Note: the PDK is modified. The flow below ran on ASAP7 with modified .lib files, in which the cells' delays, pin capacitances and power were randomly rescaled. The results are therefore not those of the original ASAP7. The other PDK files (.lef, .gds, wire RC) are unchanged.

### config.mk
export PLATFORM = asap7
export DESIGN_NAME = pipe_skid32_flat
export DESIGN_NICKNAME = d
export VERILOG_FILES = /design/src/rtl/pipe_skid32_if.sv /design/src/rtl/pipe_skid32.sv /design/src/flat_wrapper.sv
export SDC_FILE = /design/constraint.sdc
export NUM_CORES = 1
export LEC_CHECK = 0
export BUFFER_PORTS_ARGS = -buffer_cell BUFx2_ASAP7_75t_R
export CAP_MARGIN = 25
export CELL_PAD_IN_SITES_DETAIL_PLACEMENT = 1
export CELL_PAD_IN_SITES_GLOBAL_PLACEMENT = 1
export CORE_UTILIZATION = 44
export CORNER = TC
export CTS_CLUSTER_DIAMETER = 25
export DETAILED_ROUTE_END_ITERATION = 8
export HOLD_SLACK_MARGIN = 8.0
export PLACE_DENSITY = 0.81
export SLEW_MARGIN = 10
export SYNTH_ARGS = -nofsm -noshare
export SYNTH_HDL_FRONTEND = slang
export SYNTH_SLANG_ARGS = --single-unit
export TC_NLDM_LIB_FILES = /design/modified/asap7sc7p5t_AO_RVT_TT_nldm_211120.lib /design/modified/asap7sc7p5t_INVBUF_RVT_TT_nldm_220122.lib /design/modified/asap7sc7p5t_OA_RVT_TT_nldm_211120.lib /design/modified/asap7sc7p5t_SIMPLE_RVT_TT_nldm_211120.lib /design/modified/asap7sc7p5t_SEQ_RVT_TT_nldm_220123.lib
### constraint.sdc
# times in ps, capacitances in fF
create_clock -name Clk -period 280 [get_ports Clk]
set_clock_uncertainty 20 [all_clocks]
set_input_delay 28 -clock Clk [delete_from_list [all_inputs] [get_ports Clk]]
set_output_delay 28 -clock Clk [all_outputs]
set_load 2 [all_outputs]
### src/rtl/pipe_skid32_if.sv
`default_nettype none
// ============================================================================
// Module   : pipe_skid32_if
// Brief    : Valid/ready handshake bundle for the 32-bit skid pipeline.
// Revision : 1.0
// ============================================================================
interface pipe_skid32_if;
  logic        in_valid;
  logic [31:0] in_data;
  logic        in_ready;
  logic        out_valid;
  logic [31:0] out_data;
  logic        out_ready;

  // Driven by the pipeline itself.
  modport slave (
    input  in_valid,
    input  in_data,
    output in_ready,
    output out_valid,
    output out_data,
    input  out_ready
  );

  // Driven by the surrounding upstream/downstream logic.
  modport master (
    output in_valid,
    output in_data,
    input  in_ready,
    input  out_valid,
    input  out_data,
    output out_ready
  );
endinterface
`default_nettype wire

### src/rtl/pipe_skid32.sv
`default_nettype none
// ============================================================================
// Module   : pipe_skid32
// Brief    : 2-entry elastic pipeline register (head + skid) with flush and
//            a wrapping count of completed output transfers.
// Revision : 1.0
// ============================================================================
module pipe_skid32 (
  input  wire          Clk,
  input  wire          Rst,
  input  wire          Flush,
  pipe_skid32_if.slave bus,
  output logic [1:0]   Occupancy,
  output logic [15:0]  Xfer_count
);

  localparam logic [1:0] S_EMPTY = 2'd0;
  localparam logic [1:0] S_ONE   = 2'd1;
  localparam logic [1:0] S_FULL  = 2'd2;

  // Declaration initialisers give the reset values at power-up as well.
  logic [1:0]  r_state      = S_EMPTY;
  logic [31:0] r_main       = 32'h0000_0000;
  logic [31:0] r_skid       = 32'h0000_0000;
  logic [15:0] r_xfer_count = 16'h0000;

  logic        w_in_ready;
  logic        w_out_valid;
  logic [1:0]  w_occupancy;
  logic        w_accept;
  logic        w_pop;

  // Handshake flags come only from the state register, so in_ready never
  // depends combinationally on out_ready.
  always_comb begin
    w_in_ready  = 1'b1;
    w_out_valid = 1'b0;
    w_occupancy = 2'd0;
    case (r_state)
      S_EMPTY: begin
        w_in_ready  = 1'b1;
        w_out_valid = 1'b0;
        w_occupancy = 2'd0;
      end
      S_ONE: begin
        w_in_ready  = 1'b1;
        w_out_valid = 1'b1;
        w_occupancy = 2'd1;
      end
      S_FULL: begin
        w_in_ready  = 1'b0;
        w_out_valid = 1'b1;
        w_occupancy = 2'd2;
      end
      default: begin
        w_in_ready  = 1'b0;
        w_out_valid = 1'b0;
        w_occupancy = 2'd0;
      end
    endcase
  end

  assign w_accept = bus.in_valid & w_in_ready;
  assign w_pop    = w_out_valid & bus.out_ready;

  always_ff @(posedge Clk) begin
    if (Rst) begin
      r_state      <= S_EMPTY;
      r_main       <= 32'h0000_0000;
      r_skid       <= 32'h0000_0000;
      r_xfer_count <= 16'h0000;
    end else begin
      // A pop in a flush cycle still completed downstream, so it is counted.
      if (w_pop) begin
        r_xfer_count <= r_xfer_count + 16'd1;
      end
      if (Flush) begin
        r_state <= S_EMPTY;
      end else begin
        case (r_state)
          S_EMPTY: begin
            if (w_accept) begin
              r_state <= S_ONE;
              r_main  <= bus.in_data;
            end
          end
          S_ONE: begin
            if (w_accept && !w_pop) begin
              r_state <= S_FULL;
              r_skid  <= bus.in_data;
            end else if (w_accept && w_pop) begin
              r_main  <= bus.in_data;
            end else if (w_pop) begin
              r_state <= S_EMPTY;
            end
          end
          S_FULL: begin
            if (w_pop) begin
              r_state <= S_ONE;
              r_main  <= r_skid;
            end
          end
          default: begin
            r_state <= S_EMPTY;
          end
        endcase
      end
    end
  end

  assign bus.in_ready  = w_in_ready;
  assign bus.out_valid = w_out_valid;
  assign bus.out_data  = r_main;
  assign Occupancy     = w_occupancy;
  assign Xfer_count    = r_xfer_count;

endmodule
`default_nettype wire

### src/flat_wrapper.sv
// flat-port wrapper written by rule: the top's interface ports become plain ports
module pipe_skid32_flat 
  (Clk, Rst, Flush, Occupancy, Xfer_count, bus_in_valid, bus_in_data, bus_in_ready, bus_out_valid, bus_out_data, bus_out_ready);
  pipe_skid32_if bus_i ();
  input  wire Clk;
  input  wire Rst;
  input  wire Flush;
  output logic [1:0] Occupancy;
  output logic [15:0] Xfer_count;
  input wire logic [$bits(bus_i.in_valid)-1:0] bus_in_valid;
  input wire logic [$bits(bus_i.in_data)-1:0] bus_in_data;
  output wire logic [$bits(bus_i.in_ready)-1:0] bus_in_ready;
  output wire logic [$bits(bus_i.out_valid)-1:0] bus_out_valid;
  output wire logic [$bits(bus_i.out_data)-1:0] bus_out_data;
  input wire logic [$bits(bus_i.out_ready)-1:0] bus_out_ready;
  assign bus_i.in_valid = bus_in_valid;
  assign bus_i.in_data = bus_in_data;
  assign bus_in_ready = bus_i.in_ready;
  assign bus_out_valid = bus_i.out_valid;
  assign bus_out_data = bus_i.out_data;
  assign bus_i.out_ready = bus_out_ready;
  pipe_skid32 u_core (.Clk(Clk), .Rst(Rst), .Flush(Flush), .bus(bus_i), .Occupancy(Occupancy), .Xfer_count(Xfer_count));
endmodule
### asap7_excerpts/config.mk
# Some lines of asap7/config.mk
# A value set with ?= is a default, which the design's own settings replace.
export DONT_USE_CELLS          = *x1p*_ASAP7* *xp*_ASAP7*
export DONT_USE_CELLS          += SDF* ICG*
export MIN_ROUTING_LAYER       ?= M2
export MIN_CLK_ROUTING_LAYER   ?= M4
export MAX_ROUTING_LAYER       ?= M7
### asap7_excerpts/tech.lef
# Some lines of asap7/lef/asap7_tech_1x_201209.lef
LAYER M1
  TYPE ROUTING ;
  DIRECTION VERTICAL ;
  PITCH 0.036 ;
  WIDTH 0.018 ;
END M1
LAYER M2
  TYPE ROUTING ;
  DIRECTION HORIZONTAL ;
  WIDTH 0.018 ;
  PITCH 0.045 0.036 ;
END M2
LAYER M3
  TYPE ROUTING ;
  DIRECTION VERTICAL ;
  PITCH 0.036 ;
  WIDTH 0.018 ;
END M3
LAYER M4
  TYPE ROUTING ;
  DIRECTION HORIZONTAL ;
  PITCH 0.048 ;
  WIDTH 0.024 ;
END M4
LAYER M5
  TYPE ROUTING ;
  DIRECTION VERTICAL ;
  PITCH 0.048 ;
  WIDTH 0.024 ;
END M5
LAYER M6
  TYPE ROUTING ;
  DIRECTION HORIZONTAL ;
  PITCH 0.064 ;
  WIDTH 0.032 ;
END M6
LAYER M7
  TYPE ROUTING ;
  DIRECTION VERTICAL ;
  PITCH 0.064 ;
  WIDTH 0.032 ;
  TYPE ROUTING ;
  DIRECTION VERTICAL ;
END M7
# Some lines of asap7/lef/asap7sc7p5t_28_R_1x_220121a.lef
SITE asap7sc7p5t
  CLASS CORE ;
  SIZE 0.054 BY 0.270 ;
END asap7sc7p5t
### asap7_excerpts/setRC.tcl
# Some lines of asap7/setRC.tcl
# Resistance in kohm and capacitance in fF, per um of wire. Final timing uses extracted values instead.
set_layer_rc -layer M2 -resistance 4.62311E-02 -capacitance 1.84542E-01
set_layer_rc -layer M3 -resistance 3.63251E-02 -capacitance 1.53955E-01
set_layer_rc -layer M4 -resistance 2.03083E-02 -capacitance 1.89434E-01
set_layer_rc -layer M5 -resistance 1.93005E-02 -capacitance 1.71593E-01
set_layer_rc -layer M6 -resistance 1.18619E-02 -capacitance 1.76146E-01
set_layer_rc -layer M7 -resistance 1.25311E-02 -capacitance 1.47030E-01
set_wire_rc -signal -resistance 3.23151E-02 -capacitance 1.73323E-01
set_wire_rc -clock -resistance 5.13971E-02 -capacitance 1.44549E-01
### asap7_excerpts/modified/cells.lib
/* modified .lib (not the original values) */
/* An excerpt, not the whole library; the values are the modified ones that the flow read. Cells:
   for some kinds of gate, the type with the most instances after synthesis of run 1. Some cells of
   the worst setup path after layout of run 1 are included. Delay tables are given for some arcs of
   that path, cut to the rows and columns near its slews and loads. Where several tables fit an
   arc's edges, the slowest sets its delay; tables that set no delay on this path are left out.
   Further tables are examples, with their first few index points only. Units and nominal
   conditions, the same in each file, are given once. Other cells, attributes and tables are
   omitted. */
/* /design/modified/asap7sc7p5t_AO_RVT_TT_nldm_211120.lib (modified) */
library (asap7sc7p5t_AO_RVT_TT_nldm_211120) {
  delay_model : table_lookup;
  capacitive_load_unit (1,ff);
  leakage_power_unit : "1pW";
  time_unit : "1ps";
  voltage_unit : "1V";
  nom_voltage : 0.7;
  lu_table_template (delay_template_7x7_x1) {
    variable_1 : input_net_transition;
    variable_2 : total_output_net_capacitance;
  }
  cell (AO21x1_ASAP7_75t_R) {
    area : 0.08748;
    leakage_power () {
      value : 86.1464;
    }
    pin (Y) {
      direction : output;
      function : "(A1 * A2) + (B)";
      timing () {
        related_pin : "A1";
        timing_sense : positive_unate;
        timing_type : combinational;
        cell_rise (delay_template_7x7_x1) {
          index_1 ("5, 10, 20");
          index_2 ("0.72, 1.44, 2.88");
          values ( \
            "12.1165, 14.4947, 18.816", \
            "12.9216, 15.2986, 19.616", \
            "14.4005, 16.78, 21.1062" \
          );
        }
      }
    }
    pin (A1) {
      direction : input;
      capacitance : 0.417019;
    }
    pin (A2) {
      direction : input;
      capacitance : 0.427515;
    }
    pin (B) {
      direction : input;
      capacitance : 0.428053;
    }
  }
}
/* /design/modified/asap7sc7p5t_INVBUF_RVT_TT_nldm_220122.lib (modified) */
library (asap7sc7p5t_INVBUF_RVT_TT_nldm_211120) {
  lu_table_template (delay_template_7x7_x1) {
    variable_1 : input_net_transition;
    variable_2 : total_output_net_capacitance;
  }
  power_lut_template (power_template_7x7_x1) {
    variable_1 : input_transition_time;
    variable_2 : total_output_net_capacitance;
  }
  cell (BUFx2_ASAP7_75t_R) {
    area : 0.0729;
    leakage_power () {
      value : 114.598;
    }
    pin (Y) {
      direction : output;
      function : "A";
      timing () {
        related_pin : "A";
        timing_sense : positive_unate;
        timing_type : combinational;
        cell_rise (delay_template_7x7_x1) {
          index_1 ("5, 10");
          index_2 ("1.44, 2.88, 5.76");
          values ( \
            "12.8543, 15.371, 19.9061", \
            "14.2036, 16.6675, 21.2857" \
          );
        }
      }
      internal_power () {
        related_pin : "A";
        rise_power (power_template_7x7_x1) {
          index_1 ("5, 10");
          index_2 ("1.44, 2.88, 5.76");
          values ( \
            "0.191172, 0.200314, 0.20857", \
            "0.187163, 0.195546, 0.204895" \
          );
        }
      }
    }
    pin (A) {
      direction : input;
      capacitance : 0.454137;
    }
  }
  cell (INVx1_ASAP7_75t_R) {
    area : 0.04374;
    leakage_power () {
      value : 23.533;
    }
    pin (Y) {
      direction : output;
      function : "!A";
      timing () {
        related_pin : "A";
        timing_sense : negative_unate;
        timing_type : combinational;
        cell_rise (delay_template_7x7_x1) {
          index_1 ("5, 10");
          index_2 ("0.72, 1.44, 2.88");
          values ( \
            "7.18344, 10.2349, 16.1985", \
            "9.04733, 12.0805, 18.0054" \
          );
        }
      }
    }
    pin (A) {
      direction : input;
      capacitance : 0.545537;
    }
  }
}
/* /design/modified/asap7sc7p5t_OA_RVT_TT_nldm_211120.lib (modified) */
library (asap7sc7p5t_OA_RVT_TT_nldm_211120) {
  lu_table_template (delay_template_7x7_x1) {
    variable_1 : input_net_transition;
    variable_2 : total_output_net_capacitance;
  }
  power_lut_template (power_template_7x7_x1) {
    variable_1 : input_transition_time;
    variable_2 : total_output_net_capacitance;
  }
  cell (OA211x2_ASAP7_75t_R) {
    area : 0.11664;
    leakage_power () {
      value : 76.0541;
    }
    pin (Y) {
      direction : output;
      function : "(A1 * B * C) + (A2 * B * C)";
      timing () {
        related_pin : "B";
        timing_sense : positive_unate;
        timing_type : combinational;
        when : "(A1 * !A2 * C)";
        cell_rise (delay_template_7x7_x1) {
          index_1 ("5, 10, 20");
          index_2 ("1.44, 2.88");
          values ( \
            "19.6237, 22.6505", \
            "20.5565, 23.5802", \
            "22.3025, 25.3247" \
          );
        }
      }
      internal_power () {
        related_pin : "C";
        when : "(!A1 * A2 * B)";
        rise_power (power_template_7x7_x1) {
          index_1 ("5, 10, 20");
          index_2 ("1.44, 2.88");
          values ( \
            "0.173328, 0.179022", \
            "0.171513, 0.177335", \
            "0.17022, 0.175595" \
          );
        }
      }
    }
    pin (A1) {
      direction : input;
      capacitance : 0.42464;
    }
    pin (A2) {
      direction : input;
      capacitance : 0.44971;
    }
    pin (B) {
      direction : input;
      capacitance : 0.342616;
    }
    pin (C) {
      direction : input;
      capacitance : 0.351875;
    }
  }
}
/* /design/modified/asap7sc7p5t_SIMPLE_RVT_TT_nldm_211120.lib (modified) */
library (asap7sc7p5t_SIMPLE_RVT_TT_nldm_211120) {
  lu_table_template (delay_template_7x7_x1) {
    variable_1 : input_net_transition;
    variable_2 : total_output_net_capacitance;
  }
  cell (AND3x1_ASAP7_75t_R) {
    area : 0.08748;
    leakage_power () {
      value : 72.5472;
    }
    pin (Y) {
      direction : output;
      function : "(A * B * C)";
      timing () {
        related_pin : "A";
        timing_sense : positive_unate;
        timing_type : combinational;
        cell_rise (delay_template_7x7_x1) {
          index_1 ("5, 10, 20");
          index_2 ("0.72, 1.44");
          values ( \
            "15.7703, 18.4936", \
            "16.7033, 19.4607", \
            "18.7669, 21.445" \
          );
        }
      }
    }
    pin (A) {
      direction : input;
      capacitance : 0.513087;
    }
    pin (B) {
      direction : input;
      capacitance : 0.481123;
    }
    pin (C) {
      direction : input;
      capacitance : 0.480492;
    }
  }
  cell (NAND2x1_ASAP7_75t_R) {
    area : 0.08748;
    leakage_power () {
      value : 55.6537;
    }
    pin (Y) {
      direction : output;
      function : "(!A) + (!B)";
      timing () {
        related_pin : "B";
        timing_sense : negative_unate;
        timing_type : combinational;
        cell_rise (delay_template_7x7_x1) {
          index_1 ("20, 40, 80");
          index_2 ("0.72, 1.44, 2.88");
          values ( \
            "10.5136, 13.2561, 17.8947", \
            "14.043, 17.7847, 23.6101", \
            "19.0806, 24.2502, 32.1419" \
          );
        }
      }
    }
    pin (A) {
      direction : input;
      capacitance : 0.792146;
    }
    pin (B) {
      direction : input;
      capacitance : 0.792265;
    }
  }
  cell (NOR3x1_ASAP7_75t_R) {
    area : 0.16038;
    leakage_power () {
      value : 74.9488;
    }
    pin (Y) {
      direction : output;
      function : "(!A * !B * !C)";
      timing () {
        related_pin : "A";
        timing_sense : negative_unate;
        timing_type : combinational;
        cell_rise (delay_template_7x7_x1) {
          index_1 ("5, 10");
          index_2 ("0.72, 1.44, 2.88");
          values ( \
            "10.263, 13.6092, 20.1093", \
            "11.7713, 15.2104, 21.6621" \
          );
        }
      }
    }
    pin (A) {
      direction : input;
      capacitance : 1.09215;
    }
    pin (B) {
      direction : input;
      capacitance : 1.06091;
    }
    pin (C) {
      direction : input;
      capacitance : 1.02522;
    }
  }
  cell (OR3x1_ASAP7_75t_R) {
    area : 0.08748;
    leakage_power () {
      value : 58.284;
    }
    pin (Y) {
      direction : output;
      function : "(A) + (B) + (C)";
    }
    pin (A) {
      direction : input;
      capacitance : 0.419971;
    }
    pin (B) {
      direction : input;
      capacitance : 0.392674;
    }
    pin (C) {
      direction : input;
      capacitance : 0.392877;
    }
  }
  cell (OR5x1_ASAP7_75t_R) {
    area : 0.11664;
    pin (Y) {
      direction : output;
      function : "(A) + (B) + (C) + (D) + (E)";
      timing () {
        related_pin : "B";
        timing_sense : positive_unate;
        timing_type : combinational;
        cell_fall (delay_template_7x7_x1) {
          index_1 ("40, 80");
          index_2 ("1.44, 2.88, 5.76");
          values ( \
            "56.0045, 63.7533, 76.4503", \
            "64.4828, 72.5245, 85.4572" \
          );
        }
      }
    }
    pin (A) {
      direction : input;
      capacitance : 0.366829;
    }
    pin (B) {
      direction : input;
      capacitance : 0.333464;
    }
    pin (C) {
      direction : input;
      capacitance : 0.332284;
    }
    pin (D) {
      direction : input;
      capacitance : 0.332732;
    }
    pin (E) {
      direction : input;
      capacitance : 0.35922;
    }
  }
  cell (XNOR2x1_ASAP7_75t_R) {
    area : 0.17496;
    leakage_power () {
      value : 174.261;
    }
    pin (Y) {
      direction : output;
      function : "(A * B) + (!A * !B)";
      timing () {
        related_pin : "A";
        timing_sense : positive_unate;
        timing_type : combinational;
        when : "B";
        cell_rise (delay_template_7x7_x1) {
          index_1 ("5, 10");
          index_2 ("0.72, 1.44");
          values ( \
            "25.922, 28.8442", \
            "27.8525, 30.6462" \
          );
        }
      }
    }
    pin (A) {
      direction : input;
      capacitance : 1.64112;
    }
    pin (B) {
      direction : input;
      capacitance : 1.63766;
    }
  }
}
/* /design/modified/asap7sc7p5t_SEQ_RVT_TT_nldm_220123.lib (modified) */
library (asap7sc7p5t_SEQ_RVT_TT_nldm_220123) {
  lu_table_template (delay_template_7x7) {
    variable_1 : input_net_transition;
    variable_2 : total_output_net_capacitance;
  }
  power_lut_template (passive_power_template_7x1) {
    variable_1 : input_transition_time;
  }
  cell (DFFHQNx1_ASAP7_75t_R) {
    area : 0.2916;
    leakage_power () {
      value : 103.382;
    }
    pin (QN) {
      direction : output;
      function : "IQN";
      timing () {
        related_pin : "CLK";
        timing_sense : non_unate;
        timing_type : rising_edge;
        cell_fall (delay_template_7x7) {
          index_1 ("10, 20");
          index_2 ("1.44, 2.88");
          values ( \
            "51.3192, 59.4694", \
            "54.5266, 62.6752" \
          );
        }
      }
    }
    pin (CLK) {
      direction : input;
      capacitance : 0.337063;
      internal_power () {
        when : "(!D * !QN)";
        fall_power (passive_power_template_7x1) {
          index_1 ("5, 10");
          values ( \
            "0.837802, 0.832791" \
          );
        }
      }
    }
    pin (D) {
      direction : input;
      capacitance : 0.396764;
    }
    ff (IQN,IQNN) {
      clocked_on : "CLK";
      next_state : "!D";
    }
  }
}
(results with the modified .lib)
==> Word level (Yosys, flattened, before mapping) <==
Index checks and enable logic that the tools add are counted.
{ "op_classes": {"n_eq_ne": 8, "n_bitwise": 3, "order_cmp": 0, "mux": 14, "div_mod_pow": 0, "shift": 0, "add_sub_neg": 1, "reduce_logical": 11, "n_mul": 0} }
{ "op_table": {"columns": ["cell", "n"], "rows": [
  ["32-bit 2-to-1 mux", 4],
  ["32-bit one-hot mux with 3 select lines", 1],
  ["16-bit by 1-bit adder with 16-bit output, second input constant", 1],
  ["2-bit 2-to-1 mux", 5],
  ["2-bit by 1-bit inequality test with 1-bit output, second input constant", 3],
  ["2-bit one-hot mux with 3 select lines", 1],
  ["6-bit AND reduction", 1],
  ["2-bit OR reduction", 3],
  ["2-bit one-hot mux with 2 select lines", 1],
  ["4-bit AND reduction", 1],
  ["3-bit by 1-bit inequality test with 1-bit output, second input constant", 1],
  ["3-bit by 2-bit inequality test with 1-bit output, second input constant", 1],
  ["3-bit AND reduction", 1],
  ["3-bit nonzero test", 1],
  ["1-bit AND", 2],
  ["2-bit by 1-bit == test with 1-bit output, second input constant", 1],
  ["2-bit == test, second input constant", 1],
  ["1-bit logical AND", 2],
  ["2-bit zero test", 1],
  ["1-bit 2-to-1 mux", 2],
  ["2-bit inequality test, second input constant", 1],
  ["1-bit zero test", 1],
  ["1-bit inverter", 1]
]} }
{ "word_totals": {"regBits": 82, "rom_bits": 0, "in_bits": 37, "word_cells": 41, "ramBits": 0, "output_inout_bits": 52, "latch_bits": 0, "memories": 0} }

==> Longest topological paths before layout <==
Gate-level depths: netlist of run 1.
{ "logic_depth": {"depth_word": 8, "ltp_mapped": 8, "ltp_nobuf": 4} }

==> Worst setup path before layout of run 1 <==
OpenSTA, ideal clock, no wires.
{ "synth_timing": {"path_kind": "reg2reg", "from": "register u_core.r_state[1]", "to": "register u_core.r_xfer_count[13] (netlist: u_core.Xfer_count[13])", "stages_incl_launch_ff": 8, "t_required_ps": 240.1, "setup_ps": 19.9, "synth_period_minus_slack_ps": 274.8, "path_slack_ps": 5.2, "n_path_buf": 3, "arrival_time_ps": 234.9, "path_cell_list": "DFFHQNx1 > BUFx6f > XNOR2x1 > OR4x1 > BUFx6f > BUFx12f > OR4x1 > OAI21x1"} }
{ "synth_via": {"elab_chain_len": 4, "word_cells_on_any_way": 5, "cone_classes": "eq/ne (2); mux (1); bitwise (1); reduce/logical (1)"} }
{ "synth_lines": {"columns": ["element", "line", "text"], "rows": [
  ["start: declaration", "pipe_skid32.sv:22", "logic [1:0] r_state = S_EMPTY;"],
  ["start signal: assignment", "pipe_skid32.sv:68", "r_state <= S_EMPTY;"],
  ["start signal: assignment", "pipe_skid32.sv:78", "r_state <= S_EMPTY;"],
  ["start signal: assignment", "pipe_skid32.sv:83", "r_state <= S_ONE;"],
  ["2-bit by 1-bit == test with 1-bit output / 2-bit == test (equally long branches)", "pipe_skid32.sv:39", "case (r_state)"],
  ["2-bit OR reduction (no line) *", null, null],
  ["1-bit 2-to-1 mux *", "pipe_skid32.sv:39", null],
  ["1-bit AND *", "pipe_skid32.sv:64", "assign w_pop = w_out_valid & bus.out_ready;"],
  ["end signal: assignment", "pipe_skid32.sv:75", "r_xfer_count <= r_xfer_count + 16'd1;"],
  ["end: declaration", "pipe_skid32.sv:25", "logic [15:0] r_xfer_count = 16'h0000;"]
]} }
Mark *: on every way between the ends. The rest lies on a longest branch, timed or not.
A chain may end at the register's enable or synchronous reset.

==> Final worst setup path of run 1 <==
{ "layout_timing": {"from": "register u_core.r_state[0]", "to": "register u_core.r_skid[12]"} }
{ "layout_via": {"elab_chain_len": 7, "word_cells_on_any_way": 12, "cone_classes": "eq/ne (2); mux (2); bitwise (2); reduce/logical (6)"} }
{ "layout_lines": {"columns": ["element", "line", "text"], "rows": [
  ["2-bit by 1-bit == test with 1-bit output / 2-bit == test (equally long branches)", "pipe_skid32.sv:39, pipe_skid32.sv:80", null],
  ["2-bit OR reduction (no line)", null, null],
  ["1-bit 2-to-1 mux", "pipe_skid32.sv:39", null],
  ["1-bit AND", "pipe_skid32.sv:64", null],
  ["1-bit zero test", "pipe_skid32.sv:88", "if (w_accept && !w_pop) begin"],
  ["1-bit logical AND", "pipe_skid32.sv:88", null],
  ["3-bit AND reduction (no line) *", null, null],
  ["end signal: assignment", "pipe_skid32.sv:90", "r_skid <= bus.in_data;"],
  ["end: declaration", "pipe_skid32.sv:24", "logic [31:0] r_skid = 32'h0000_0000;"]
]} }
Marked as above.

==> The excerpt's cells in the synthesized netlist of run 1 <==
{ "synth_cell_usage": {"columns": ["cell_type", "n", "total_area_um2"], "rows": [
  ["INVx1", 86, 3.762],
  ["DFFHQNx1", 82, 23.911],
  ["BUFx2", 71, 5.176],
  ["AND3x1", 40, 3.499],
  ["NAND2x1", 40, 3.499],
  ["OA211x2", 36, 4.199],
  ["AO21x1", 34, 2.974],
  ["OR3x1", 9, 0.787],
  ["OR5x1", 3, 0.350],
  ["XNOR2x1", 2, 0.350],
  ["NOR3x1", 2, 0.321],
  ["types not in the excerpt (16)", 102, 13.093],
  ["all cells", 507, 61.921]
]} }

==> Worst setup path after layout of run 1, arc by arc <==
Extracted parasitics: loads include the wires, and delays are computed at the effective capacitance, not at the whole load.
{ "layout_path_start": {"path_kind": "reg2reg", "launch_clock_arrival_ps": 43.1} }
{ "layout_path_arcs": {"columns": ["cell_type", "pins", "edges", "input_wire_delay_ps", "input_slew_ps", "fanout", "output_load_fF", "cell_delay_ps"], "rows": [
  ["DFFHQNx1", "CLK -> QN", "rise -> fall", 0.0, 15.1, 2, 2.45, 58.6],
  ["BUFx3", "A -> Y", "fall -> fall", 0.1, 31.9, 39, 25.75, 35.4],
  ["OR5x1", "B -> Y", "fall -> fall", 2.5, 53.8, 2, 1.80, 60.8],
  ["BUFx6f", "A -> Y", "fall -> fall", 0.1, 26.8, 48, 36.02, 28.1],
  ["NAND2x1", "B -> Y", "fall -> rise", 9.1, 47.3, 1, 0.65, 14.5],
  ["OA211x2", "B -> Y", "rise -> rise", 0.1, 15.2, 1, 0.64, 19.8],
  ["BUFx2", "A -> Y", "rise -> rise", 0.1, 8.5, 1, 0.57, 12.3]
]} }
{ "layout_path_end": {"arrival_time_ps": 284.6, "t_required_ps": 293.7, "path_slack_ps": 9.1} }

(results with the modified .lib)
==> out/results.txt, run 1 <==
outcome: completed
initial core utilization: 0.4510
leakage power total: 43.32 nW
Routed M3 length: 671 um
TritonCTS clock tree: built
VDD IR-drop max: 3904 uV
overall via count from detail_route: 4,789
transition at the pin with the smallest max-transition slack: 73.74 ps
endpoint kind of the worst setup timing path: flip-flop
time the worst path needs with I/O delays and setup: 270.9 ps
cell-by-cell trace of the critical path: BUFx3 > OR5x1 > BUFx6f > NAND2x1 > OA211x2 > BUFx2
buffer levels on the longest clock path: 2
number of maximum-capacitance violations: 0
Total Wirelength: 1333 um
clk slew on worst S/H paths: 15 ps
number of instances in the synthesized netlist: 507
count of port buffers added during placement: 88
worst relative slew slack: 0.7696
cell family with most CP delay: buffers and inverters
Highest Clock Rate: 3692 MHz
Syn Nets: 544
most frequent cells in the layout: 185 x BUFx2, 86 x INVx1, 82 x DFFHQNx1
die boundary width: 13.86 um
count of placed standard cells including taps: 627
top flip-flop cell by instance count after synthesis: DFFHQNx1
uppermost signal routing layer after detailed routing: M5
Sum Neg Setup Slack: 0 ps
netlist area before placement: 61.92 um^2
data required time at the worst endpoint: 294 ps
wire length of the first global-routing pass: 2189 um
final-report max-slew violation count: 0
H-tree depth reported by CTS: 3
power density over the cells: 11,390 nW/um^2
final number of hold-violating endpoints: 0
fraction of the cycle the final worst path needs: 0.9675
CORE AREA: 137.3 um^2
count of endpoints failing setup in the final report: 0
post-detailed-route via-to-cell ratio: 6.489
number of global-route vias before repair: 4,803
slowest stage cell, crit path: OR5x1
area growth from synthesis to layout: 22.25%
Design Power: 0.8622 mW
Crit path buffers/inverters: 3
NumNets Final: 684
number of clock sinks: 82
I/O pin count: 89
data arrival time at the worst-slack endpoint: 285 ps
CTS Buf Count: 9
Async SR Flop Fraction: 0
CP Max Fanout: 48
Routed wire per std cell: 1.806 um
maximum number of pins on one net before global-route repair: 49
final instance area: 75.70 um^2
leading cell type in the layout, fill and taps excluded: BUFx2
post-synthesis area per instance: 0.1221 um^2
diode insertion count for antenna repair: 0
dpl hpwl: 834.6 um
kind of path behind the tightest hold check: primary input to flip-flop
insertion delay to the later sink of the worst-skew pair: 44 ps
unrepaired setup endpoints after global routing: no
number of synthesized register bits: 82
area post-placement: 66.98 um^2
Overflow after GRT: 0
num rows: 43
die height: 13.86 um
Total GRT Usage: 0.08568
critical path's largest stage delay: 61 ps
kind of critical path: flip-flop to flip-flop
final RePlAce weighted congestion: 0.5284
wire length the detailed router placed on M2: 510 um
total M4 wirelength after detailed routing: 96 um
Die ar.: 192.2 um^2
post-synthesis cell type count: 27
Setup crit start kind: flip-flop
worst-case hold slack: 9.568 ps
post-route antenna net violation count: 0
Root Buffer: BUFx4
Seq/Total Area, Yosys: 0.3862
Iter 0 DRT Violations: 88
final standard cell count with taps included and fillers excluded: 738
DRC violations left: 0
fraction of final layout cells sized beyond drive strength 1: 0.4663
yosys synthesis warning count: 1
drt first pass iters: 3
registers in the layout, indices dropped and copies added, names as in the netlist:
name	count
u_core.Xfer_count	16
u_core.bus.out_data	32
u_core.r_skid	32
u_core.r_state	2
cells in the mapped netlist (3+ instances only):
cell type / instances / area, um^2
OR2x2: 3 / 0.2624
AO21x1: 34 / 2.974
NAND2x1: 40 / 3.499
AND3x2: 3 / 0.3062
AND2x2: 6 / 0.5249
AND3x1: 40 / 3.499
OA21x2: 32 / 3.266
OA211x2: 36 / 4.199
INVx1: 86 / 3.762
AOI211x1: 32 / 5.599
OR3x1: 9 / 0.7873
DFFHQNx1: 82 / 23.91
OR5x1: 3 / 0.3499
OR4x1: 8 / 0.8165
BUFx2: 71 / 5.176
OAI21x1: 7 / 0.8165
worst register-to-register path: cells and delay by family (launching register included):
| family | cells | stage delay [ps] |
|---|---|---|
| AND/OR/NAND/NOR | 2 | 87 |
| buffers and inverters | 3 | 76 |
| flip-flops | 1 | 59 |
| AO/OA/AOI/OAI | 1 | 20 |
stage by stage:
| step | utilization | setup WS, ps |
|---|---|---|
| after floorplan | - | 5.176 |
| after global routing | 0.5513 | 0.2131 |
| after global placement | 0.4878 | 19.76 |
| after CTS | 0.5482 | 10.34 |
| final | 0.5513 | 9.110 |
| after detailed placement | 0.4878 | 15.25 |
final cells by class:
cell class | instances | area (um^2)
clock buffer | 15 | 1.633
clock inverter | 1 | 0.07290
fill | 1019 | 61.60
inverter | 87 | 3.820
multi-input combinational | 263 | 28.43
sequential | 82 | 23.91
tap | 86 | 2.508
timing repair buffer | 204 | 15.32
path summary, 6_finish.rpt:
path                                             start                                    to  slack [ps]  cells past startpoint
setup / recovery        u_core.r_state[0]$_SDFFE_PP0P_        u_core.r_skid[12]$_SDFFE_PP0P_           9                      6
hold / removal                          bus_in_data[0]         u_core.r_skid[0]$_SDFFE_PP0P_          10                      4
setup reg to reg        u_core.r_state[0]$_SDFFE_PP0P_        u_core.r_skid[12]$_SDFFE_PP0P_           9                      6
hold reg to reg   u_core.bus.out_data[17]$_SDFFE_PP0P_  u_core.bus.out_data[17]$_SDFFE_PP0P_          36                      2
kinds of logic after synthesis:
kind of cell / synth area share
buffers and inverters: 0.1556
AOI/OAI and AO/OA: 0.2797
DFF: 0.3862
xor gates and xnor gates: 0.008241
and+or+nand+nor: 0.1702
where the power goes:
part | switching, mW | leakage (nW) | internal, mW | total, mW
combinational | 0.0519 | 33.5 | 0.0665 | 0.119
clock | 0.0914 | 1.68 | 0.114 | 0.205
sequential | 0.00632 | 8.18 | 0.532 | 0.538
what timing repair did:
| action | 4_1_cts | 5_1_grt |
|---|---|---|
| hold buffers | 88 | 6 |
| endpoints found under the setup margin | 1 | 0 |
| resized for setup | 2 | 0 |
| endpoints found under the hold margin | 68 | 6 |
| setup buffers | 1 | 0 |
per-layer routing:
metal  track usage  vias to the layer above
M2          0.1852                     2574
M4         0.02134                       56
M1               -                     1931
M3          0.1775                      228
M5         0.03360                        0
M6               0                        0
M7               0                        -
(Power assumes the default switching activity.)
==> inputs of run 2 (changes only) <==
--- a/config.mk
+++ b/config.mk
@@ -5,12 +5,14 @@
 export SDC_FILE = /design/constraint.sdc
 export NUM_CORES = 1
 export LEC_CHECK = 0
+export ABC_AREA = 0
 export BUFFER_PORTS_ARGS = -buffer_cell BUFx2_ASAP7_75t_R
 export CAP_MARGIN = 25
 export CELL_PAD_IN_SITES_DETAIL_PLACEMENT = 1
 export CELL_PAD_IN_SITES_GLOBAL_PLACEMENT = 1
 export CORE_UTILIZATION = 44
 export CORNER = TC
+export CTS_BUF_LIST = BUFx8_ASAP7_75t_R
 export CTS_CLUSTER_DIAMETER = 25
 export DETAILED_ROUTE_END_ITERATION = 8
 export HOLD_SLACK_MARGIN = 8.0
(results with the modified .lib)
==> run 2 against run 1 <==
  * First-iteration DRC count down 8.0%
  * Clock power rose by 21%
  * Non-clock buffer count decreased by 24
  * Fmax rose by 2.2%
  * Sequential power grew 0.7%
  * Core utilization is 0.91 points lower
  * Total power up 5.1%
  * Count of clock-buffer cells in the layout shrank 4
  * Wire length fell by 2.8%
  * Via count fell by 2.2%
  * Critical path type unchanged
  * Largest cell class unchanged
==> out/results.txt, run 2 (synthesis gave the netlist of run 1 again) <==
endpoint of the lowest-slack register-to-register path: u_core.Xfer_count[15]$_SDFFE_PP0P_ (was u_core.r_skid[12]$_SDFFE_PP0P_)
post-detailed-route via-to-cell ratio: 6.559 (was 6.489)
overall via count from detail_route: 4,683 (was 4,789)
setup slack, reg-to-reg: 15 ps (was 9 ps)
data required time at the worst endpoint: 294 ps (about the same)
Highest Clock Rate: 3771 MHz (was 3692 MHz)
Total GRT Usage: 0.08500 (was 0.08568)
area growth from synthesis to layout: 20.23% (was 22.25%)
Min-Delay Startpoint: Rst (was bus_in_data[0])
maximum number of pins on one net before global-route repair: 49 (unchanged)
Sum Neg Setup Slack: 0 ps (unchanged)
time the worst path needs with I/O delays and setup: 265.2 ps (was 270.9 ps)
number of maximum-capacitance violations: 0 (unchanged)
H-tree depth reported by CTS: 3 (unchanged)
kind of critical path: flip-flop to flip-flop (unchanged)
post-route antenna net violation count: 0 (unchanged)
hold endpoint: u_core.Xfer_count[12]$_SDFFE_PP0P_ (was u_core.r_skid[0]$_SDFFE_PP0P_)
final number of hold-violating endpoints: 0 (unchanged)
CP Max Fanout: 7 (was 48)
buffer levels on the longest clock path: 2 (unchanged)
most frequent cells in the layout: 157 x BUFx2, 89 x INVx1, 82 x DFFHQNx1 (was 185 x BUFx2, 86 x INVx1, 82 x DFFHQNx1)
final-report max-slew violation count: 0 (unchanged)
I/O pin count: 89 (unchanged)
final RePlAce weighted congestion: 0.5284 (unchanged)
reg2reg start: u_core.Xfer_count[3]$_SDFFE_PP0P_ (was u_core.r_state[0]$_SDFFE_PP0P_)
initial core utilization: 0.4510 (unchanged)
power density over the cells: 12,170 nW/um^2 (was 11,390 nW/um^2)
critical path's largest stage delay: 68 ps (was 61 ps)
count of port buffers added during placement: 88 (unchanged)
path depth of the worst reg2reg path: 5 (was 6)
cell repeated most along the worst path: OR4x1
Overflow after GRT: 0 (unchanged)
Setup crit start kind: flip-flop (unchanged)
data arrival time at the worst-slack endpoint: 279 ps (was 285 ps)
insertion delay to the later sink of the worst-skew pair: 39 ps (was 44 ps)
leakage power total: 41.76 nW (was 43.32 nW)
Routed wire per std cell: 1.815 um (was 1.806 um)
diode insertion count for antenna repair: 0 (unchanged)
number of clock sinks: 82 (unchanged)
NumNets Final: 660 (was 684)
DRC violations left: 0 (unchanged)
number of global-route vias before repair: 4,717 (was 4,803)
Worst Hold Path Cells: 4 (unchanged)
dpl hpwl: 834.6 um (unchanged)
CTS Buf Count: 9 (unchanged)
cell-by-cell trace of the critical path: OR4x1 > OR4x1 > BUFx3 > OR3x1 > AND3x2 (was BUFx3 > OR5x1 > BUFx6f > NAND2x1 > OA211x2 > BUFx2)
drt first pass iters: 4 (was 3)
outcome: completed (unchanged)
leading cell type in the layout, fill and taps excluded: BUFx2 (unchanged)
wire length of the first global-routing pass: 2162 um (was 2189 um)
transition at the pin with the smallest max-transition slack: 73.78 ps (was 73.74 ps)
num rows: 43 (unchanged)
fraction of the cycle the final worst path needs: 0.9470 (was 0.9675)
clk slew on worst S/H paths: 11 ps (was 15 ps)
worst relative slew slack: 0.7694 (was 0.7696)
count of endpoints failing setup in the final report: 0 (unchanged)
VDD IR-drop max: 4369 uV (was 3904 uV)
endpoint kind of the worst setup timing path: flip-flop (unchanged)
unrepaired setup endpoints after global routing: no (unchanged)
TritonCTS clock tree: built (unchanged)
CORE AREA: 137.3 um^2 (unchanged)
worst-case hold slack: 9.154 ps (was 9.568 ps)
die height: 13.86 um (unchanged)
Root Buffer: BUFx8 (was BUFx4)
fraction of final layout cells sized beyond drive strength 1: 0.4411 (was 0.4663)
kind of path behind the tightest hold check: primary input to flip-flop (unchanged)
Iter 0 DRT Violations: 81 (was 88)
Die ar.: 192.2 um^2 (unchanged)
Total Wirelength: 1296 um (was 1333 um)
slowest stage cell, crit path: OR4x1 (was OR5x1)
die boundary width: 13.86 um (unchanged)
## run 2: final cells by class
class / count / area, um^2
Sequential cell: 82 / 23.91
Fill cell: 992 / 62.85
Clock buffer: 11 / 1.925
Multi-Input combinational cell: 263 / 28.43
Clock inverter: 5 / 0.2624
Timing Repair Buffer: 180 / 13.59
Inverter: 87 / 3.820
Tap cell: 86 / 2.508
## run 2: per-stage QoR
step / util / instance area [um^2] / cells / total power [mW] / setup WS [ps]
3_3_place_gp: 0.4878 / 66.98 / 627 / 0.6518 / 19.76
3_5_place_dp: 0.4878 / 66.98 / 627 / 0.6529 / 15.25
5_1_grt: 0.5422 / 74.45 / 714 / 0.9285 / 3.708
6_report: 0.5422 / 74.45 / 714 / 0.9061 / 14.83
4_1_cts: 0.5408 / 74.26 / 712 / 0.9111 / 1.849
2_1_floorplan: - / 61.92 / 507 / 0.6253 / 5.176
## run 2: worst max-delay path by stage
stage                                           start                                 end  slack (ps)  cells past startpoint
finish              u_core.Xfer_count[3]$_SDFFE_PP0P_  u_core.Xfer_count[15]$_SDFFE_PP0P_          15                      5
CTS                    u_core.r_state[1]$_SDFFE_PP0P_                        Occupancy[1]           2                      6
global route        u_core.Xfer_count[2]$_SDFFE_PP0P_  u_core.Xfer_count[12]$_SDFFE_PP0P_           4                      5
detailed placement  u_core.Xfer_count[3]$_SDFFE_PP0P_  u_core.Xfer_count[13]$_SDFFE_PP0P_          15                      4
global placement    u_core.Xfer_count[3]$_SDFFE_PP0P_  u_core.Xfer_count[13]$_SDFFE_PP0P_          20                      4
floorplan              u_core.r_state[1]$_SDFFE_PP0P_  u_core.Xfer_count[13]$_SDFFE_PP0P_           5                      7
## run 2: report_power, final
group	internal [mW]	switching, mW
Sequential	0.536	0.00630
Clock	0.152	0.0963
Combinational	0.0641	0.0513
Total	0.752	0.154
## run 2: critical path, delay by kind of cell, from the launching register on
family	cells	cell delay, ps
buf+inv	1	27
simple gates	4	164
flops	1	50
## run 2: per-layer routing
layer | vias up | wire length, um | GRT usage | share of wire
M5 | 0 | 52 | 0.02911 | 0.040
M3 | 228 | 639 | 0.1720 | 0.49
M6 | 0 | 0 | 0 | 0
M7 | - | 0 | 0 | 0
M4 | 58 | 97 | 0.02811 | 0.075
M1 | 1883 | - | - | -
M2 | 2514 | 506 | 0.1860 | 0.39
## run 2: repair_timing
action | 4_1_cts | 5_1_grt
gates cloned | 0 | 0
hold buffers | 69 | 0
resized for setup | 1 | 1
hold endpoints to repair | 67 | 0
endpoints found under the setup margin | 1 | 1
setup buffers | 0 | 2
pin swaps | 0 | 1
==> inputs of run 3 (changes only) <==
--- a/config.mk
+++ b/config.mk
@@ -16,7 +16,7 @@
 export CTS_CLUSTER_DIAMETER = 25
 export DETAILED_ROUTE_END_ITERATION = 8
 export HOLD_SLACK_MARGIN = 8.0
-export PLACE_DENSITY = 0.81
+export PLACE_DENSITY = 0.8
 export SLEW_MARGIN = 10
 export SYNTH_ARGS = -nofsm -noshare
 export SYNTH_HDL_FRONTEND = slang
(results with the modified .lib)
==> run 3 against run 2 <==
  * Critical path depth is the same
  * Via count shrank 2.9%
  * Global-route usage shrank 0.070 points
  * Worst setup slack is essentially flat
  * Count of clock-buffer cells in the layout is the same
  * Largest cell class unchanged
==> out/results.txt, run 3 (synthesis gave the netlist of run 1 again) <==
outcome: completed (unchanged)
Total GRT Usage: 0.08430 (was 0.08500)
final RePlAce weighted congestion: 0.5277 (was 0.5284)
time the worst path needs with I/O delays and setup: 265.2 ps (about the same)
insertion delay to the later sink of the worst-skew pair: 38 ps (was 39 ps)
overall via count from detail_route: 4,548 (was 4,683)
Iter 0 DRT Violations: 101 (was 81)
kind of path behind the tightest hold check: primary input to flip-flop (unchanged)
leakage power total: 40.61 nW (was 41.76 nW)
post-route antenna net violation count: 0 (unchanged)
Root Buffer: BUFx8 (unchanged)
Routed wire per std cell: 1.811 um (was 1.815 um)
die height: 13.86 um (unchanged)
post-CTS setup buffers: 0 (unchanged)
initial core utilization: 0.4510 (unchanged)
post-detailed-route via-to-cell ratio: 6.424 (was 6.559)
maximum number of pins on one net before global-route repair: 47 (was 49)
Die ar.: 192.2 um^2 (unchanged)
wire length of the first global-routing pass: 2120 um (was 2162 um)
die boundary width: 13.86 um (unchanged)
diode insertion count for antenna repair: 0 (unchanged)
post-CTS sizing: 0 (was 1)
worst-case hold slack: 9.416 ps (was 9.154 ps)
NumNets Final: 655 (was 660)
VDD IR-drop max: 5344 uV (was 4369 uV)
fill cell instance count of the final layout: 1,004 (was 992)
total M4 wirelength after detailed routing: 84 um (was 97 um)
CTS Buf Count: 9 (unchanged)
Overflow after GRT: 0 (unchanged)
dpl hpwl: 842.7 um (was 834.6 um)
count of endpoints failing setup in the final report: 0 (unchanged)
setup slack, reg-to-reg: 15 ps (about the same)
final-report max-slew violation count: 0 (unchanged)
fraction of final layout cells sized beyond drive strength 1: 0.4373 (was 0.4411)
worst relative slew slack: 0.7849 (was 0.7694)
transition at the pin with the smallest max-transition slack: 68.82 ps (was 73.78 ps)
Setup crit start kind: flip-flop (unchanged)
number of global-route vias before repair: 4,609 (was 4,717)
Total Wirelength: 1282 um (was 1296 um)
DRC violations left: 0 (unchanged)
Routed M3 length: 635 um (was 639 um)
Highest Clock Rate: 3771 MHz (about the same)
cts-stage hold buffer count: 70 (was 69)
number of clock sinks: 82 (unchanged)
data arrival time at the worst-slack endpoint: 279 ps (about the same)
count of port buffers added during placement: 88 (unchanged)
clk slew on worst S/H paths: 11 ps (about the same)
final number of hold-violating endpoints: 0 (unchanged)
endpoint kind of the worst setup timing path: flip-flop (unchanged)
CORE AREA: 137.3 um^2 (unchanged)
area growth from synthesis to layout: 19.21% (was 20.23%)
fraction of the cycle the final worst path needs: 0.9470 (about the same)
unrepaired setup endpoints after global routing: no (unchanged)
kind of critical path: flip-flop to flip-flop (unchanged)
CP Max Fanout: 6 (was 7)
power density over the cells: 12,240 nW/um^2 (was 12,170 nW/um^2)
most frequent cells in the layout: 158 x BUFx2, 87 x INVx1, 82 x DFFHQNx1 (was 157 x BUFx2, 89 x INVx1, 82 x DFFHQNx1)
number of maximum-capacitance violations: 0 (unchanged)
leading cell type in the layout, fill and taps excluded: BUFx2 (unchanged)
buffer levels on the longest clock path: 2 (unchanged)
data required time at the worst endpoint: 294 ps (about the same)
num rows: 43 (unchanged)
I/O pin count: 89 (unchanged)
drt first pass iters: 3 (was 4)
H-tree depth reported by CTS: 3 (unchanged)
wire length the detailed router placed on M2: 506 um (unchanged)
Sum Neg Setup Slack: 0 ps (unchanged)
TritonCTS clock tree: built (unchanged)
[run 3: cell types whose count changed in the layout (fill, tap and decap cells not counted)]
cell	change
BUFx6f	-1
INVx1	-2
INVx3	-1
BUFx2	+1
INVx2	+2
BUFx4	-1
BUFx3	-4
NAND2x2	-1
NAND2x1	+1
[run 3: path summary, 6_finish.rpt]
path,cells past startpoint,start,end
worst min register to register,2,u_core.bus.out_data[11]$_SDFFE_PP0P_,u_core.bus.out_data[11]$_SDFFE_PP0P_
worst max register to register,5,u_core.Xfer_count[2]$_SDFFE_PP0P_,u_core.Xfer_count[11]$_SDFFE_PP0P_
worst min-delay path,5,bus_in_data[12],u_core.bus.out_data[12]$_SDFFE_PP0P_
worst max-delay path,5,u_core.Xfer_count[2]$_SDFFE_PP0P_,u_core.Xfer_count[11]$_SDFFE_PP0P_
[run 3: power breakdown]
group | internal, mW | switching (mW) | total [mW] | leakage, nW
clock | 0.151 | 0.0954 | 0.246 | 2.29
combinational | 0.0636 | 0.0507 | 0.114 | 30.1
sequential | 0.536 | 0.00640 | 0.543 | 8.18
total | 0.751 | 0.152 | 0.903 | 40.6
[run 3: cell type report]
class / count / area [um^2] / area share
Timing Repair Buffer: 175 / 13.06 / 0.1770
Clock inverter: 4 / 0.2187 / 0.002963
Tap cell: 86 / 2.508 / 0.03397
Sequential cell: 82 / 23.91 / 0.3239
Clock buffer: 11 / 1.925 / 0.02607
Multi-Input combinational cell: 263 / 28.37 / 0.3844
Inverter: 87 / 3.820 / 0.05175
[run 3: critical path: stages (launching register included)]
cell,delay (ps)
DFFHQNx1,60
OR4x1,54
OR4x1,59
BUFx3,25
OR3x1,31
AND3x2,13
[run 3: metal layers]
layer,vias to the layer above,GRT usage,share of wire
M6,0,0,0
M2,2411,0.1827,0.39
M5,0,0.03617,0.044
M7,-,0,0
M1,1873,-,-
M4,62,0.02195,0.066
M3,202,0.1713,0.50
[run 3: through the flow]
step           cell area (um^2)  cells  worst slack, ps    util  total power [mW]
2_1_floorplan             61.92    507            5.176       -            0.6253
5_1_grt                   73.82    708            8.859  0.5376            0.9248
3_5_place_dp              66.57    623            20.74  0.4849            0.6521
3_3_place_gp              66.57    623            24.80  0.4849            0.6507
4_1_cts                   73.82    708            17.05  0.5376            0.9076
6_report                  73.82    708            14.83  0.5376            0.9033
